### config.mk
export PLATFORM = asap7
export DESIGN_NAME = ddr_wr_arbiter_flat
export DESIGN_NICKNAME = d
export VERILOG_FILES = /design/src/rtl/ddr_wr_arbiter_if.sv /design/src/rtl/ddr_wr_arbiter.sv /design/src/flat_wrapper.sv
export SDC_FILE = /design/constraint.sdc
export NUM_CORES = 1
export LEC_CHECK = 0
export BUFFER_PORTS_ARGS = -buffer_cell BUFx2_ASAP7_75t_R
export CORE_AREA = 0.5 0.5 40.6 40.8
export CORNER = BC
export CTS_BUF_LIST = BUFx2_ASAP7_75t_R BUFx4_ASAP7_75t_R BUFx8_ASAP7_75t_R
export CTS_CLUSTER_SIZE = 40
export DETAILED_ROUTE_END_ITERATION = 12
export DIE_AREA = 0 0 41.1 41.3
export HOLD_SLACK_MARGIN = 15.0
export SYNTH_ARGS = -nofsm -noshare
export SYNTH_HDL_FRONTEND = slang
export SYNTH_SLANG_ARGS = --single-unit
### constraint.sdc
# times in ps, capacitances in fF
create_clock -name ddr_clk -period 410 [get_ports ddr_clk]
set_clock_uncertainty 15 [all_clocks]
set_input_delay 61.5 -clock ddr_clk [delete_from_list [all_inputs] [get_ports ddr_clk]]
set_output_delay 61.5 -clock ddr_clk [all_outputs]
set_load 3 [all_outputs]
### src/rtl/ddr_wr_arbiter_if.sv
// Requester-side and DDR-write-engine-side signal bundle for the 3-way DDR write arbiter.
// The master modport is the arbiter's view; slave is the environment (requesters + engine).
interface ddr_wr_arbiter_if #(
  parameter int ADDR_WIDTH = 27,
  parameter int LEN_WIDTH  = 16,
  parameter int DQ_WIDTH   = 32
);
  logic [2:0]                  req_wreq;
  logic [3*ADDR_WIDTH-1:0]     req_waddr;
  logic [3*LEN_WIDTH-1:0]      req_wr_len;
  logic [3*8*DQ_WIDTH-1:0]     req_wdata;
  logic [2:0]                  req_wdata_req;
  logic [2:0]                  req_wdone;

  logic                        ddr_wreq;
  logic [ADDR_WIDTH-1:0]       ddr_waddr;
  logic [LEN_WIDTH-1:0]        ddr_wr_len;
  logic [8*DQ_WIDTH-1:0]       ddr_wdata;
  logic                        ddr_wdata_req;
  logic                        ddr_wdone;

  modport master (
    input  req_wreq, req_waddr, req_wr_len, req_wdata, ddr_wdata_req, ddr_wdone,
    output req_wdata_req, req_wdone, ddr_wreq, ddr_waddr, ddr_wr_len, ddr_wdata
  );

  modport slave (
    output req_wreq, req_waddr, req_wr_len, req_wdata, ddr_wdata_req, ddr_wdone,
    input  req_wdata_req, req_wdone, ddr_wreq, ddr_waddr, ddr_wr_len, ddr_wdata
  );
endinterface

### src/rtl/ddr_wr_arbiter.sv
// Round-robin arbiter sharing one DDR write engine among three requesters,
// with a sticky flag for bursts whose delivered beat count differs from the requested length.
module ddr_wr_arbiter #(
  parameter int ADDR_WIDTH = 27,
  parameter int LEN_WIDTH  = 16,
  parameter int DQ_WIDTH   = 32
) (
  input  logic             ddr_clk,
  input  logic             ddr_rst,
  ddr_wr_arbiter_if.master bus,
  output logic [1:0]       grant,
  output logic             len_err
);
  localparam int DATA_WIDTH = 8 * DQ_WIDTH;

  typedef enum logic [1:0] {IDLE = 2'd0, REQ = 2'd1, DATA = 2'd2} state_t;

  state_t                 state_reg, state_next;
  logic [1:0]             grant_reg, last_grant_reg;
  logic [ADDR_WIDTH-1:0]  waddr_reg;
  logic [LEN_WIDTH-1:0]   wr_len_reg;
  logic [LEN_WIDTH-1:0]   beat_cnt_reg;
  logic [LEN_WIDTH-1:0]   beat_total;
  logic                   len_err_reg;
  logic [1:0]             pick;
  logic                   busy, start, finish;
  logic [DATA_WIDTH-1:0]  req_data [3];

  function automatic logic [1:0] rr_index(input logic [1:0] last, input int k);
    logic [2:0] s;
    s = {1'b0, last} + 3'(k);
    if (s >= 3'd3) s = s - 3'd3;
    return s[1:0];
  endfunction

  assign busy       = (state_reg != IDLE);
  assign start      = (state_reg == IDLE) && (|bus.req_wreq);
  assign finish     = busy && bus.ddr_wdone;
  assign beat_total = beat_cnt_reg + LEN_WIDTH'(bus.ddr_wdata_req);

  // Scan the rotation backwards so the requester nearest last_grant+1 wins.
  always_comb begin
    pick = 2'd3;
    for (int k = 3; k >= 1; k--) begin
      if (bus.req_wreq[rr_index(last_grant_reg, k)]) pick = rr_index(last_grant_reg, k);
    end
  end

  always_ff @(posedge ddr_clk or posedge ddr_rst) begin
    if (ddr_rst) state_reg <= IDLE;
    else         state_reg <= state_next;
  end

  always_comb begin
    state_next = state_reg;
    case (state_reg)
      IDLE: if (|bus.req_wreq) state_next = REQ;
      REQ: begin
        if (bus.ddr_wdone)          state_next = IDLE;
        else if (bus.ddr_wdata_req) state_next = DATA;
      end
      DATA: if (bus.ddr_wdone) state_next = IDLE;
      default: state_next = IDLE;
    endcase
  end

  always_comb begin
    bus.ddr_wreq = 1'b0;
    case (state_reg)
      REQ:     bus.ddr_wreq = 1'b1;
      default: bus.ddr_wreq = 1'b0;
    endcase
  end

  always_ff @(posedge ddr_clk or posedge ddr_rst) begin
    if (ddr_rst) begin
      grant_reg      <= 2'd3;
      last_grant_reg <= 2'd2;
      waddr_reg      <= '0;
      wr_len_reg     <= '0;
      beat_cnt_reg   <= '0;
      len_err_reg    <= 1'b0;
    end else if (start) begin
      grant_reg    <= pick;
      waddr_reg    <= bus.req_waddr[pick*ADDR_WIDTH +: ADDR_WIDTH];
      wr_len_reg   <= bus.req_wr_len[pick*LEN_WIDTH +: LEN_WIDTH];
      beat_cnt_reg <= '0;
    end else if (busy) begin
      if (bus.ddr_wdata_req) beat_cnt_reg <= beat_total;
      if (finish) begin
        last_grant_reg <= grant_reg;
        grant_reg      <= 2'd3;
        if (beat_total != wr_len_reg) len_err_reg <= 1'b1;
      end
    end
  end

  // grant_reg is 3 whenever the FSM is idle, so stray engine strobes route nowhere.
  generate
    for (genvar gi = 0; gi < 3; gi++) begin : g_route
      assign bus.req_wdata_req[gi] = bus.ddr_wdata_req && (grant_reg == 2'(gi));
      assign bus.req_wdone[gi]     = bus.ddr_wdone     && (grant_reg == 2'(gi));
      assign req_data[gi]          = bus.req_wdata[gi*DATA_WIDTH +: DATA_WIDTH];
    end
  endgenerate

  always_comb begin
    bus.ddr_wdata = '0;
    case (grant_reg)
      2'd0:    bus.ddr_wdata = req_data[0];
      2'd1:    bus.ddr_wdata = req_data[1];
      2'd2:    bus.ddr_wdata = req_data[2];
      default: bus.ddr_wdata = '0;
    endcase
  end

  assign bus.ddr_waddr  = waddr_reg;
  assign bus.ddr_wr_len = wr_len_reg;
  assign grant          = grant_reg;
  assign len_err        = len_err_reg;
endmodule

### src/flat_wrapper.sv
// flat-port wrapper written by rule: the top's interface ports become plain ports
module ddr_wr_arbiter_flat 
#(
  parameter int ADDR_WIDTH = 27,
  parameter int LEN_WIDTH  = 16,
  parameter int DQ_WIDTH   = 32
)
  (ddr_clk, ddr_rst, grant, len_err, bus_req_wreq, bus_req_waddr, bus_req_wr_len, bus_req_wdata, bus_ddr_wdata_req, bus_ddr_wdone, bus_req_wdata_req, bus_req_wdone, bus_ddr_wreq, bus_ddr_waddr, bus_ddr_wr_len, bus_ddr_wdata);
  ddr_wr_arbiter_if #(.ADDR_WIDTH(ADDR_WIDTH), .LEN_WIDTH(LEN_WIDTH), .DQ_WIDTH(DQ_WIDTH)) bus_i ();
  input  logic ddr_clk;
  input  logic ddr_rst;
  output logic [1:0] grant;
  output logic len_err;
  input wire logic [$bits(bus_i.req_wreq)-1:0] bus_req_wreq;
  input wire logic [$bits(bus_i.req_waddr)-1:0] bus_req_waddr;
  input wire logic [$bits(bus_i.req_wr_len)-1:0] bus_req_wr_len;
  input wire logic [$bits(bus_i.req_wdata)-1:0] bus_req_wdata;
  input wire logic [$bits(bus_i.ddr_wdata_req)-1:0] bus_ddr_wdata_req;
  input wire logic [$bits(bus_i.ddr_wdone)-1:0] bus_ddr_wdone;
  output wire logic [$bits(bus_i.req_wdata_req)-1:0] bus_req_wdata_req;
  output wire logic [$bits(bus_i.req_wdone)-1:0] bus_req_wdone;
  output wire logic [$bits(bus_i.ddr_wreq)-1:0] bus_ddr_wreq;
  output wire logic [$bits(bus_i.ddr_waddr)-1:0] bus_ddr_waddr;
  output wire logic [$bits(bus_i.ddr_wr_len)-1:0] bus_ddr_wr_len;
  output wire logic [$bits(bus_i.ddr_wdata)-1:0] bus_ddr_wdata;
  assign bus_i.req_wreq = bus_req_wreq;
  assign bus_i.req_waddr = bus_req_waddr;
  assign bus_i.req_wr_len = bus_req_wr_len;
  assign bus_i.req_wdata = bus_req_wdata;
  assign bus_i.ddr_wdata_req = bus_ddr_wdata_req;
  assign bus_i.ddr_wdone = bus_ddr_wdone;
  assign bus_req_wdata_req = bus_i.req_wdata_req;
  assign bus_req_wdone = bus_i.req_wdone;
  assign bus_ddr_wreq = bus_i.ddr_wreq;
  assign bus_ddr_waddr = bus_i.ddr_waddr;
  assign bus_ddr_wr_len = bus_i.ddr_wr_len;
  assign bus_ddr_wdata = bus_i.ddr_wdata;
  ddr_wr_arbiter #(.ADDR_WIDTH(ADDR_WIDTH), .LEN_WIDTH(LEN_WIDTH), .DQ_WIDTH(DQ_WIDTH)) u_core (.ddr_clk(ddr_clk), .ddr_rst(ddr_rst), .bus(bus_i), .grant(grant), .len_err(len_err));
endmodule
==> results.py, run 1 <==
metrics = {
    "outcome": {
        "status": "complete, no violations",
    },
    "setup_path": {
        "cpMostUsedCell": "BUFx6f",
        "path_depth": 6,
        "cp_slowest_cell": "DFFASRHQNx1",
        "start_kind": "register",
        "path_class": "reg2out",
        "worstPathMaxFanout": 85,
        "reg2reg_from": "u_core.beat_cnt_reg[4]$_DFFE_PP0P_",
        "arrival_ps": 313,
        "cp_top_family": "buffers and inverters",
        "cp-end-kind": "primary output",
        "slowest_delay_ps": 49,
        "reg2regPathDepth": 7,
        "worstPathCellList": "BUFx6f -> BUFx6f -> AND2x2 -> AO21x1 -> AO22x1 -> BUFx2",
        "crit_required_ps": 334,
        "crit_start": "u_core.grant[1]$_DFFE_PP1P_",
        "cp_num_buf_inv": 3,
    },
    "grt": {
        "grt_overflow_total": 0,
        "grt_pass1_vias": 19300,
        "grt_max_degree": 86,
        "gr-usage-all-layers_pct": 9.52,
        "grt_pass1_wl_mm": 17.5,
    },
    "power": {
        "switchingPower_uw": 2250,
        "p_leak_uw": 0.137,
        "seq_power_share_pct": 10.6,
        "combPwrFrac_pct": 84.0,
        "swShare_pct": 49.8,
        "vdd_drop_max_v": 0.00419,
        "p_int_uw": 2260,
        "clock_power_share_pct": 5.3,
        "power-per-cell-area_nw_per_um2": 18100,
    },
    "final_layout": {
        "stdcell_area_um2": 250,
        "layout-drive-gt1-share_pct": 63.3,
        "layout.nets": 3457,
        "nFillCells": 6826,
        "fin_cells": 2931,
        "area_delta_synth_final_pct": 63.6,
        "largest_register_ffs": 27,
        "diodes": 0,
    },
    "logic_synthesis": {
        "syn_area_um2": 153,
        "synthTopCellsByArea": "AO22x1 22%, AO21x1 18%, DFFASRHQNx1 16%, AND2x2 15%, BUFx2 7.4%",
        "synth-seq-area-share_pct": 16.4,
        "syn_avg_cell_area_um2": 0.110,
        "synth_cell_types": 27,
        "netlist.area_leader.share_pct": 22.0,
        "ys_async_sr_fraction_pct": 100,
        "yosys_warnings": 1,
        "ys_top_cells_by_count": "316 x AO21x1, 264 x AND2x2, 256 x AO22x1",
        "yosysTopAreaCell": "AO22x1",
        "ys.flop_type": "DFFASRHQNx1",
        "yosysMostFrequentCell": "AO21x1",
        "ys_ff_latch": 66,
        "syn_inst": 1382,
    },
    "sta": {
        "slew_violations": 0,
        "final.setup.tns_ps": 0,
        "slew_headroom_pct": 40.8,
        "setup_viol": 0,
        "fmax_mhz": 2570,
        "hold_viol_final": 0,
        "rsz0062_at_grt": "false",
        "tightest_slew_ps": 189,
        "post-route-min-period_ps": 390,
        "setup_slack_ps": 20.2,
        "fin_crit_sh_pct": 95.1,
    },
    "clock_network": {
        "postCtsSetupBuffers": 0,
        "cts_max_level": 3,
        "cts_resized": 0,
        "cts_buffers": 9,
        "cts_hold_buf": 0,
        "clock_path_buffers": 2,
        "cts_sinks": 66,
        "cts-root-buf": "BUFx8",
        "clk_latency_ps": 43,
        "clkTransAtPathRegs_ps": 12,
        "cts_tree": "built",
    },
    "floorplan": {
        "rows": 149,
        "die_w_um": 41.1,
        "die_h_um": 41.3,
        "start_util_pct": 9.48,
        "die-area_um2": 1700,
        "core_area_um2": 1610,
        "io_pins": 1213,
    },
    "detailed_routing": {
        "drtPass1Iterations": 4,
        "post-route-drc-count": 0,
        "postRouteAntennaNets": 0,
        "drt_wl_total_mm": 14.2,
        "post_drt_wl_per_cell_um": 4.83,
        "wl_m2_mm": 4.06,
        "viasPerCell": 7.24,
        "routed.top_layer": "M6",
        "dr_wl_m4_mm": 2.96,
        "drt_iter0_drc": 582,
        "via_count": 21200,
        "wl_m3_mm": 5.33,
    },
    "placed_design": {
        "placed_area_um2": 247,
        "dp_slack_ps": 65.7,
        "hpwl_mm": 12.8,
        "dp.cells": 2915,
        "globalplace.congestion": 0.733,
        "port_buffers": 1212,
    },
    "min_path": {
        "min_path_type": "in2reg",
        "hold_path.startpoint": "bus_ddr_wdone",
        "min_path_cells": 2,
    },
    "job": {
        "max_cap_violations": 0,
    },
}
-- logic make-up after synthesis --
family                    synth area share (%)
AOI/OAI and AO/OA                         50.4
and+or+nand+nor                           22.0
buffers and inverters                     9.26
DFF                                       16.4
xor gates and xnor gates                  1.89
other                                   0.0287
-- metal layers --
metal | vias up | track usage, %
M1 | 7379 | -
M2 | 10800 | 15.8
M3 | 2296 | 15.3
M4 | 782 | 9.81
M5 | 16 | 7.11
M6 | 0 | 0
M7 | - | 0
-- final timing paths --
kind / slack, ps / end
min in group asynchronous: 32 / u_core.bus.ddr_waddr[4]$_DFFE_PP0P_
setup / recovery: 20 / bus_ddr_wdata[85]
hold reg to reg: 34 / u_core.bus.ddr_waddr[6]$_DFFE_PP0P_
setup reg to reg: 95 / u_core.len_err$_DFFE_PP0P_
hold / removal: 20 / u_core.state_reg[1]$_DFFE_PP0P_
max in group asynchronous: 267 / u_core.bus.ddr_waddr[18]$_DFFE_PP0P_
-- metrics by stage --
step,hold WS (ps),power [uW],util [%]
after floorplan,37.5,3020,-
after global placement,34.4,4280,15.4
after detailed placement,33.8,4280,15.4
after CTS,16.7,4530,15.5
after global routing,17.8,4690,15.5
final,20.1,4510,15.5
-- placed cells by master (no fill, tap or decap), drive strengths merged, types with 7 or more instances in the layout --
master     Yosys  final
BUF          156   1263
AO21         316    316
AND2         264    264
AO22         256    256
DFFASRHQN     66     66
TIEHI          1     66
INV           60     64
OA21          57     57
AND3          56     56
AO221         47     47
NOR2          13     13
OR3           12     12
OAI21         12     12
NAND2         11     11
OR4           11     11
XNOR2         11     11
OR2            7      7
XOR2           7      7
-- power groups by stage --
stage	clock [uW]	sequential (uW)	combinational (uW)
2_1_floorplan	0	463	2560
3_3_place_gp	0	484	3790
3_5_place_dp	0	486	3800
4_1_cts	247	481	3800
5_1_grt	254	487	3950
6_report	241	480	3790
-- layout make-up --
class	count	area [um2]	area share, %
inverter	60	2.67	1.07
clock inverter	4	0.379	0.152
timing repair buffer	1251	92.3	37.0
tie	66	2.89	1.16
tap	373	10.9	4.36
sequential	66	25.0	10.0
multi-input combinational	1099	114	45.5
clock buffer	12	2.10	0.841
Note: power is estimated with default switching activity, not from simulation.
==> run 2: changes to the inputs <==
--- a/config.mk
+++ b/config.mk
@@ -6,12 +6,13 @@
 export NUM_CORES = 1
 export LEC_CHECK = 0
 export BUFFER_PORTS_ARGS = -buffer_cell BUFx2_ASAP7_75t_R
-export CORE_AREA = 0.5 0.5 40.6 40.8
+export CORE_AREA = 0.5 0.5 41.5 41.7
 export CORNER = BC
 export CTS_BUF_LIST = BUFx2_ASAP7_75t_R BUFx4_ASAP7_75t_R BUFx8_ASAP7_75t_R
+export CTS_CLUSTER_DIAMETER = 20
 export CTS_CLUSTER_SIZE = 40
 export DETAILED_ROUTE_END_ITERATION = 12
-export DIE_AREA = 0 0 41.1 41.3
+export DIE_AREA = 0 0 42 42.2
 export HOLD_SLACK_MARGIN = 15.0
 export SYNTH_ARGS = -nofsm -noshare
 export SYNTH_HDL_FRONTEND = slang
==> run 2 against run 1 <==
  * Worst setup slack got worse by 2.3 ps
  * Cell area rose by 0.51%
  * Sequential share of layout area fell by 0.051 points
  * Core utilization fell by 0.57 points
  * Critical endpoint is now bus_ddr_wdata[116]
  * Largest power group unchanged
==> results.py, run 2 (synthesis results as in run 1) <==
metrics = {
    "final_layout": {
        "seq_area_um2": 25.0,
        "nFillCells": 7019,
        "area_delta_synth_final_pct": 64.4,
        "final_cell_mix": "1,212 x BUFx2, 316 x AO21x1, 263 x AND2x2, 256 x AO22x1",
        "diodes": 0,
        "multi_input_area_um2": 114,
        "largest_register_ffs": 27,
        "mostFrequentLayoutCell": "BUFx2",
        "layout-drive-gt1-share_pct": 63.3,
        "layout.nets": 3463,
    },
    "sta": {
        "fin_crit_sh_pct": 95.6,
        "final.setup.tns_ps": 0,
        "slew_violations": 0,
        "hold_viol_final": 0,
        "tightest_slew_ps": 181,
        "fmax_mhz": 2550,
        "rsz0062_at_grt": "false",
        "post-route-min-period_ps": 392,
        "timing.hold.ws_ps": 21.7,
        "slew_headroom_pct": 43.6,
        "setup_viol": 0,
    },
    "power": {
        "power-per-cell-area_nw_per_um2": 17900,
        "vdd_drop_max_v": 0.00341,
        "p_leak_uw": 0.137,
        "p_total_uw": 4510,
    },
    "floorplan": {
        "die-area_um2": 1770,
        "start_util_pct": 9.09,
        "die_h_um": 42.2,
        "die_w_um": 42,
        "rows": 152,
        "core_area_um2": 1680,
        "io_pins": 1213,
    },
    "clock_network": {
        "clock_path_buffers": 2,
        "postCtsSetupBuffers": 0,
        "cts-root-buf": "BUFx8",
        "cts_max_level": 3,
        "cts_tree": "built",
        "cts_sinks": 66,
        "cts_resized": 0,
        "clkTransAtPathRegs_ps": 15,
        "clk_latency_ps": 45,
        "cts_hold_buf": 0,
        "cts_buffers": 9,
    },
    "setup_path": {
        "timing.rr.end": "u_core.len_err$_DFFE_PP0P_",
        "regToRegSetupSlack_ps": 96,
        "start_kind": "register",
        "crit_end": "bus_ddr_wdata[116]",
        "crit_required_ps": 334,
        "crit_start": "u_core.grant[0]$_DFFE_PP1P_",
        "reg2reg_from": "u_core.beat_cnt_reg[4]$_DFFE_PP0P_",
        "cpMostUsedCell": "BUFx6f",
        "arrival_ps": 316,
        "worstPathMaxFanout": 68,
        "path_class": "reg2out",
        "cp_slowest_cell": "AO22x1",
        "reg2regPathDepth": 7,
        "cp-end-kind": "primary output",
        "slowest_delay_ps": 47,
        "worstPathCellList": "BUFx6f -> BUFx6f -> AO22x1 -> BUFx2",
    },
    "detailed_routing": {
        "post_drt_wl_per_cell_um": 5.36,
        "postRouteAntennaNets": 0,
        "drtPass1Iterations": 5,
        "drt_wl_total_mm": 15.8,
        "drt_iter0_drc": 465,
        "viasPerCell": 7.58,
        "post-route-drc-count": 0,
        "via_count": 22300,
    },
    "job": {
        "max_cap_violations": 0,
    },
    "grt": {
        "grt_max_degree": 97,
        "gr-usage-all-layers_pct": 10.1,
        "grt_pass1_vias": 20400,
        "grt_overflow_total": 0,
        "grt_pass1_wl_mm": 19.3,
    },
    "min_path": {
        "min_path_type": "in2async",
    },
    "outcome": {
        "status": "complete, no violations",
    },
    "placed_design": {
        "port_buffers": 1212,
        "globalplace.congestion": 0.775,
        "hpwl_mm": 14.4,
    },
}
## run 2: cell types whose count changed in the layout (fill, tap and decap cells not counted), sizes merged
| cell | previous run | this run |
|---|---|---|
| BUF | 1263 | 1266 |
| CKINVDC | 0 | 2 |
| INV | 64 | 65 |
## run 2: how the worst min path moves through the flow
stage	end	slack (ps)	depth (start not counted)
after floorplan	u_core.beat_cnt_reg[14]$_DFFE_PP0P_	37	2
after global placement	u_core.bus.ddr_waddr[0]$_DFFE_PP0P_	35	2
after detailed placement	u_core.bus.ddr_waddr[6]$_DFFE_PP0P_	34	2
after CTS	u_core.beat_cnt_reg[14]$_DFFE_PP0P_	22	2
after global routing	u_core.beat_cnt_reg[14]$_DFFE_PP0P_	20	2
final	u_core.beat_cnt_reg[14]$_DFFE_PP0P_	22	2
## run 2: through the flow
step	cells	setup slack, ps	util, %	instance area (um2)
after floorplan	1447	134	-	156
after global routing	2945	26.1	14.9	251
after CTS	2945	41.7	14.9	251
after detailed placement	2929	92.2	14.8	248
after global placement	2929	93.1	14.8	248
final	2945	17.9	14.9	251
## run 2: power by group
group | switching, uW | leakage (uW) | total [uW] | internal [uW]
combinational | 2040 | 0.128 | 3790 | 1740
clock | 122 | 0.00194 | 234 | 113
sequential | 90.9 | 0.00763 | 486 | 395
## run 2: cell type report
| class | count | share of cell area [%] |
|---|---|---|
| tap | 381 | 4.43 |
| clock buffer | 9 | 0.627 |
| inverter | 60 | 1.06 |
| tie | 66 | 1.15 |
| multi-input combinational | 1099 | 45.2 |
| timing repair buffer | 1257 | 37.1 |
| sequential | 66 | 9.97 |
| clock inverter | 7 | 0.453 |
## run 2: critical path, delay by kind of cell, from the launching register on
family | cells | cell delay (ps)
buf+inv | 3 | 80
compound gates | 1 | 47
flops | 1 | 45
## run 2: metal layers
metal  GRT usage, %  vias to the layer above  wire length (um)
M7            0.705                        -               128
M6            0.276                       14                53
M5             7.95                       26              2080
M4             8.45                      886              2910
M3             17.4                     2665              6220
M2             16.4                    11300              4370
M1                -                     7391                 -
==> run 3: changes to the inputs <==
--- a/config.mk
+++ b/config.mk
@@ -14,6 +14,7 @@
 export DETAILED_ROUTE_END_ITERATION = 12
 export DIE_AREA = 0 0 42 42.2
 export HOLD_SLACK_MARGIN = 15.0
+export REMOVE_ABC_BUFFERS = 1
 export SYNTH_ARGS = -nofsm -noshare
 export SYNTH_HDL_FRONTEND = slang
 export SYNTH_SLANG_ARGS = --single-unit
==> run 3 against run 2 <==
  * Fmax is 2.6% lower
  * Core utilization is 0.065 points lower
  * Cell count is 0.17% lower
  * Register-to-register slack hardly changed
  * Die area stayed put
  * Sequential power is 1% lower
  * Combinational power is 1% lower
  * Cell area is 0.44% lower
  * Worst setup slack worse by 10 ps
  * Largest power group unchanged
==> results.py, run 3 (synthesis results as in run 1) <==
metrics = {
    "final_layout": {
        "fin_cells": 2940,
        "mostFrequentLayoutCell": "BUFx2",
        "layout-drive-gt1-share_pct": 63.3,
        "final_cell_mix": "1,213 x BUFx2, 316 x AO21x1, 263 x AND2x2, 256 x AO22x1",
        "area_delta_synth_final_pct": 63.7,
        "final_core_util_pct": 14.9,
        "diodes": 0,
        "layout.nets": 3459,
        "largest_register_ffs": 27,
    },
    "setup_path": {
        "cp-end-kind": "primary output",
        "crit_start": "u_core.grant[1]$_DFFE_PP1P_",
        "crit_required_ps": 334,
        "worstPathMaxFanout": 66,
        "start_kind": "register",
        "path_class": "reg2out",
        "arrival_ps": 326,
        "reg2reg_from": "u_core.beat_cnt_reg[4]$_DFFE_PP0P_",
        "reg2regPathDepth": 7,
    },
    "floorplan": {
        "die_h_um": 42.2,
        "start_util_pct": 9.09,
        "io_pins": 1213,
        "rows": 152,
        "core_area_um2": 1680,
        "die_w_um": 42,
        "die-area_um2": 1770,
    },
    "detailed_routing": {
        "wl_m2_mm": 4.47,
        "wl_m3_mm": 6.63,
        "post-route-drc-count": 0,
        "drt_wl_total_mm": 15.7,
        "dr_wl_m4_mm": 3.28,
        "post_drt_wl_per_cell_um": 5.35,
        "via_count": 21700,
        "viasPerCell": 7.36,
        "postRouteAntennaNets": 0,
        "drt_iter0_drc": 541,
        "drtPass1Iterations": 5,
    },
    "power": {
        "vdd_drop_max_v": 0.00405,
        "p_leak_uw": 0.137,
        "p_total_uw": 4440,
        "power-per-cell-area_nw_per_um2": 17800,
    },
    "clock_network": {
        "clkTransAtPathRegs_ps": 14,
        "cts_sinks": 66,
        "cts_buffers": 9,
        "cts_hold_buf": 0,
        "cts_max_level": 3,
        "clock_path_buffers": 2,
        "cts-root-buf": "BUFx8",
        "cts_tree": "built",
        "clk_latency_ps": 43,
    },
    "grt": {
        "grt_max_degree": 83,
        "grt_overflow_total": 0,
        "grt_pass1_wl_mm": 19.2,
        "grt_pass1_vias": 19800,
        "gr-usage-all-layers_pct": 10.2,
    },
    "sta": {
        "hold_viol_final": 0,
        "slew_violations": 0,
        "fmax_mhz": 2480,
        "rsz0062_at_grt": "false",
        "tightest_slew_ps": 242,
        "setup_viol": 0,
        "slew_headroom_pct": 24.4,
        "fin_crit_sh_pct": 98.2,
        "setup_slack_ps": 7.49,
        "post-route-min-period_ps": 403,
        "timing.hold.ws_ps": 20.3,
    },
    "outcome": {
        "status": "complete, no violations",
    },
    "placed_design": {
        "dp.cells": 2922,
        "globalplace.congestion": 0.710,
        "dp_slack_ps": 67.8,
        "hpwl_mm": 14.2,
        "port_buffers": 1212,
    },
    "job": {
        "max_cap_violations": 0,
    },
    "min_path": {
        "min_path_type": "in2async",
    },
}
run 3: per-layer routing:
metal	vias up	share of wire [%]	track usage (%)
M5	12	8.4	4.89
M4	733	21	10.5
M1	7382	-	-
M2	11100	28	16.5
M3	2439	42	18.6
M6	2	0.13	0.102
M7	-	0	0
run 3: path summary, 6_finish.rpt:
| path | end | slack [ps] |
|---|---|---|
| max | bus_ddr_wdata[17] | 7 |
| min | u_core.bus.ddr_waddr[10]$_DFFE_PP0P_ | 20 |
| min reg2reg | u_core.bus.ddr_waddr[18]$_DFFE_PP0P_ | 35 |
| max in group asynchronous | u_core.bus.ddr_waddr[13]$_DFFE_PP0P_ | 255 |
| min in group ddr_clk | u_core.state_reg[1]$_DFFE_PP0P_ | 23 |
| max reg2reg | u_core.len_err$_DFFE_PP0P_ | 97 |
run 3: cell type report:
cell class / instances / area, um2
Clock buffer: 11 / 1.82
Fill cell: 7072 / 1430
Timing Repair Buffer: 1253 / 92.6
Tap cell: 381 / 11.1
Multi-Input combinational cell: 1099 / 114
Clock inverter: 4 / 0.335
Inverter: 60 / 2.68
Sequential cell: 66 / 25.0
Tie cell: 66 / 2.89
run 3: report_power, final:
part           switching, uW  internal, uW
Combinational           2000          1740
Clock                    102           119
Sequential              84.1           395
Total                   2190          2250
run 3: per-stage QoR:
step	instance area [um2]	TNS, ps
detailed placement	247	0
global route	250	0
finish	250	0
floorplan	144	-320681
CTS	250	0
global placement	247	0
run 3: worst max-delay path, cell delays in order (launching register included):
cell         delay, ps
DFFASRHQNx1         39
BUFx3               19
BUFx6f              18
BUFx6f              37
AND2x2              38
AO21x1              16
AO22x1              24
BUFx2               21
run 3: repair_timing:
action | 4_1_cts | 5_1_grt
setup endpoints to repair | 0 | 28
endpoints found under the hold margin | 0 | 0
setup buffers | 0 | 3
gates resized for setup | 0 | 3
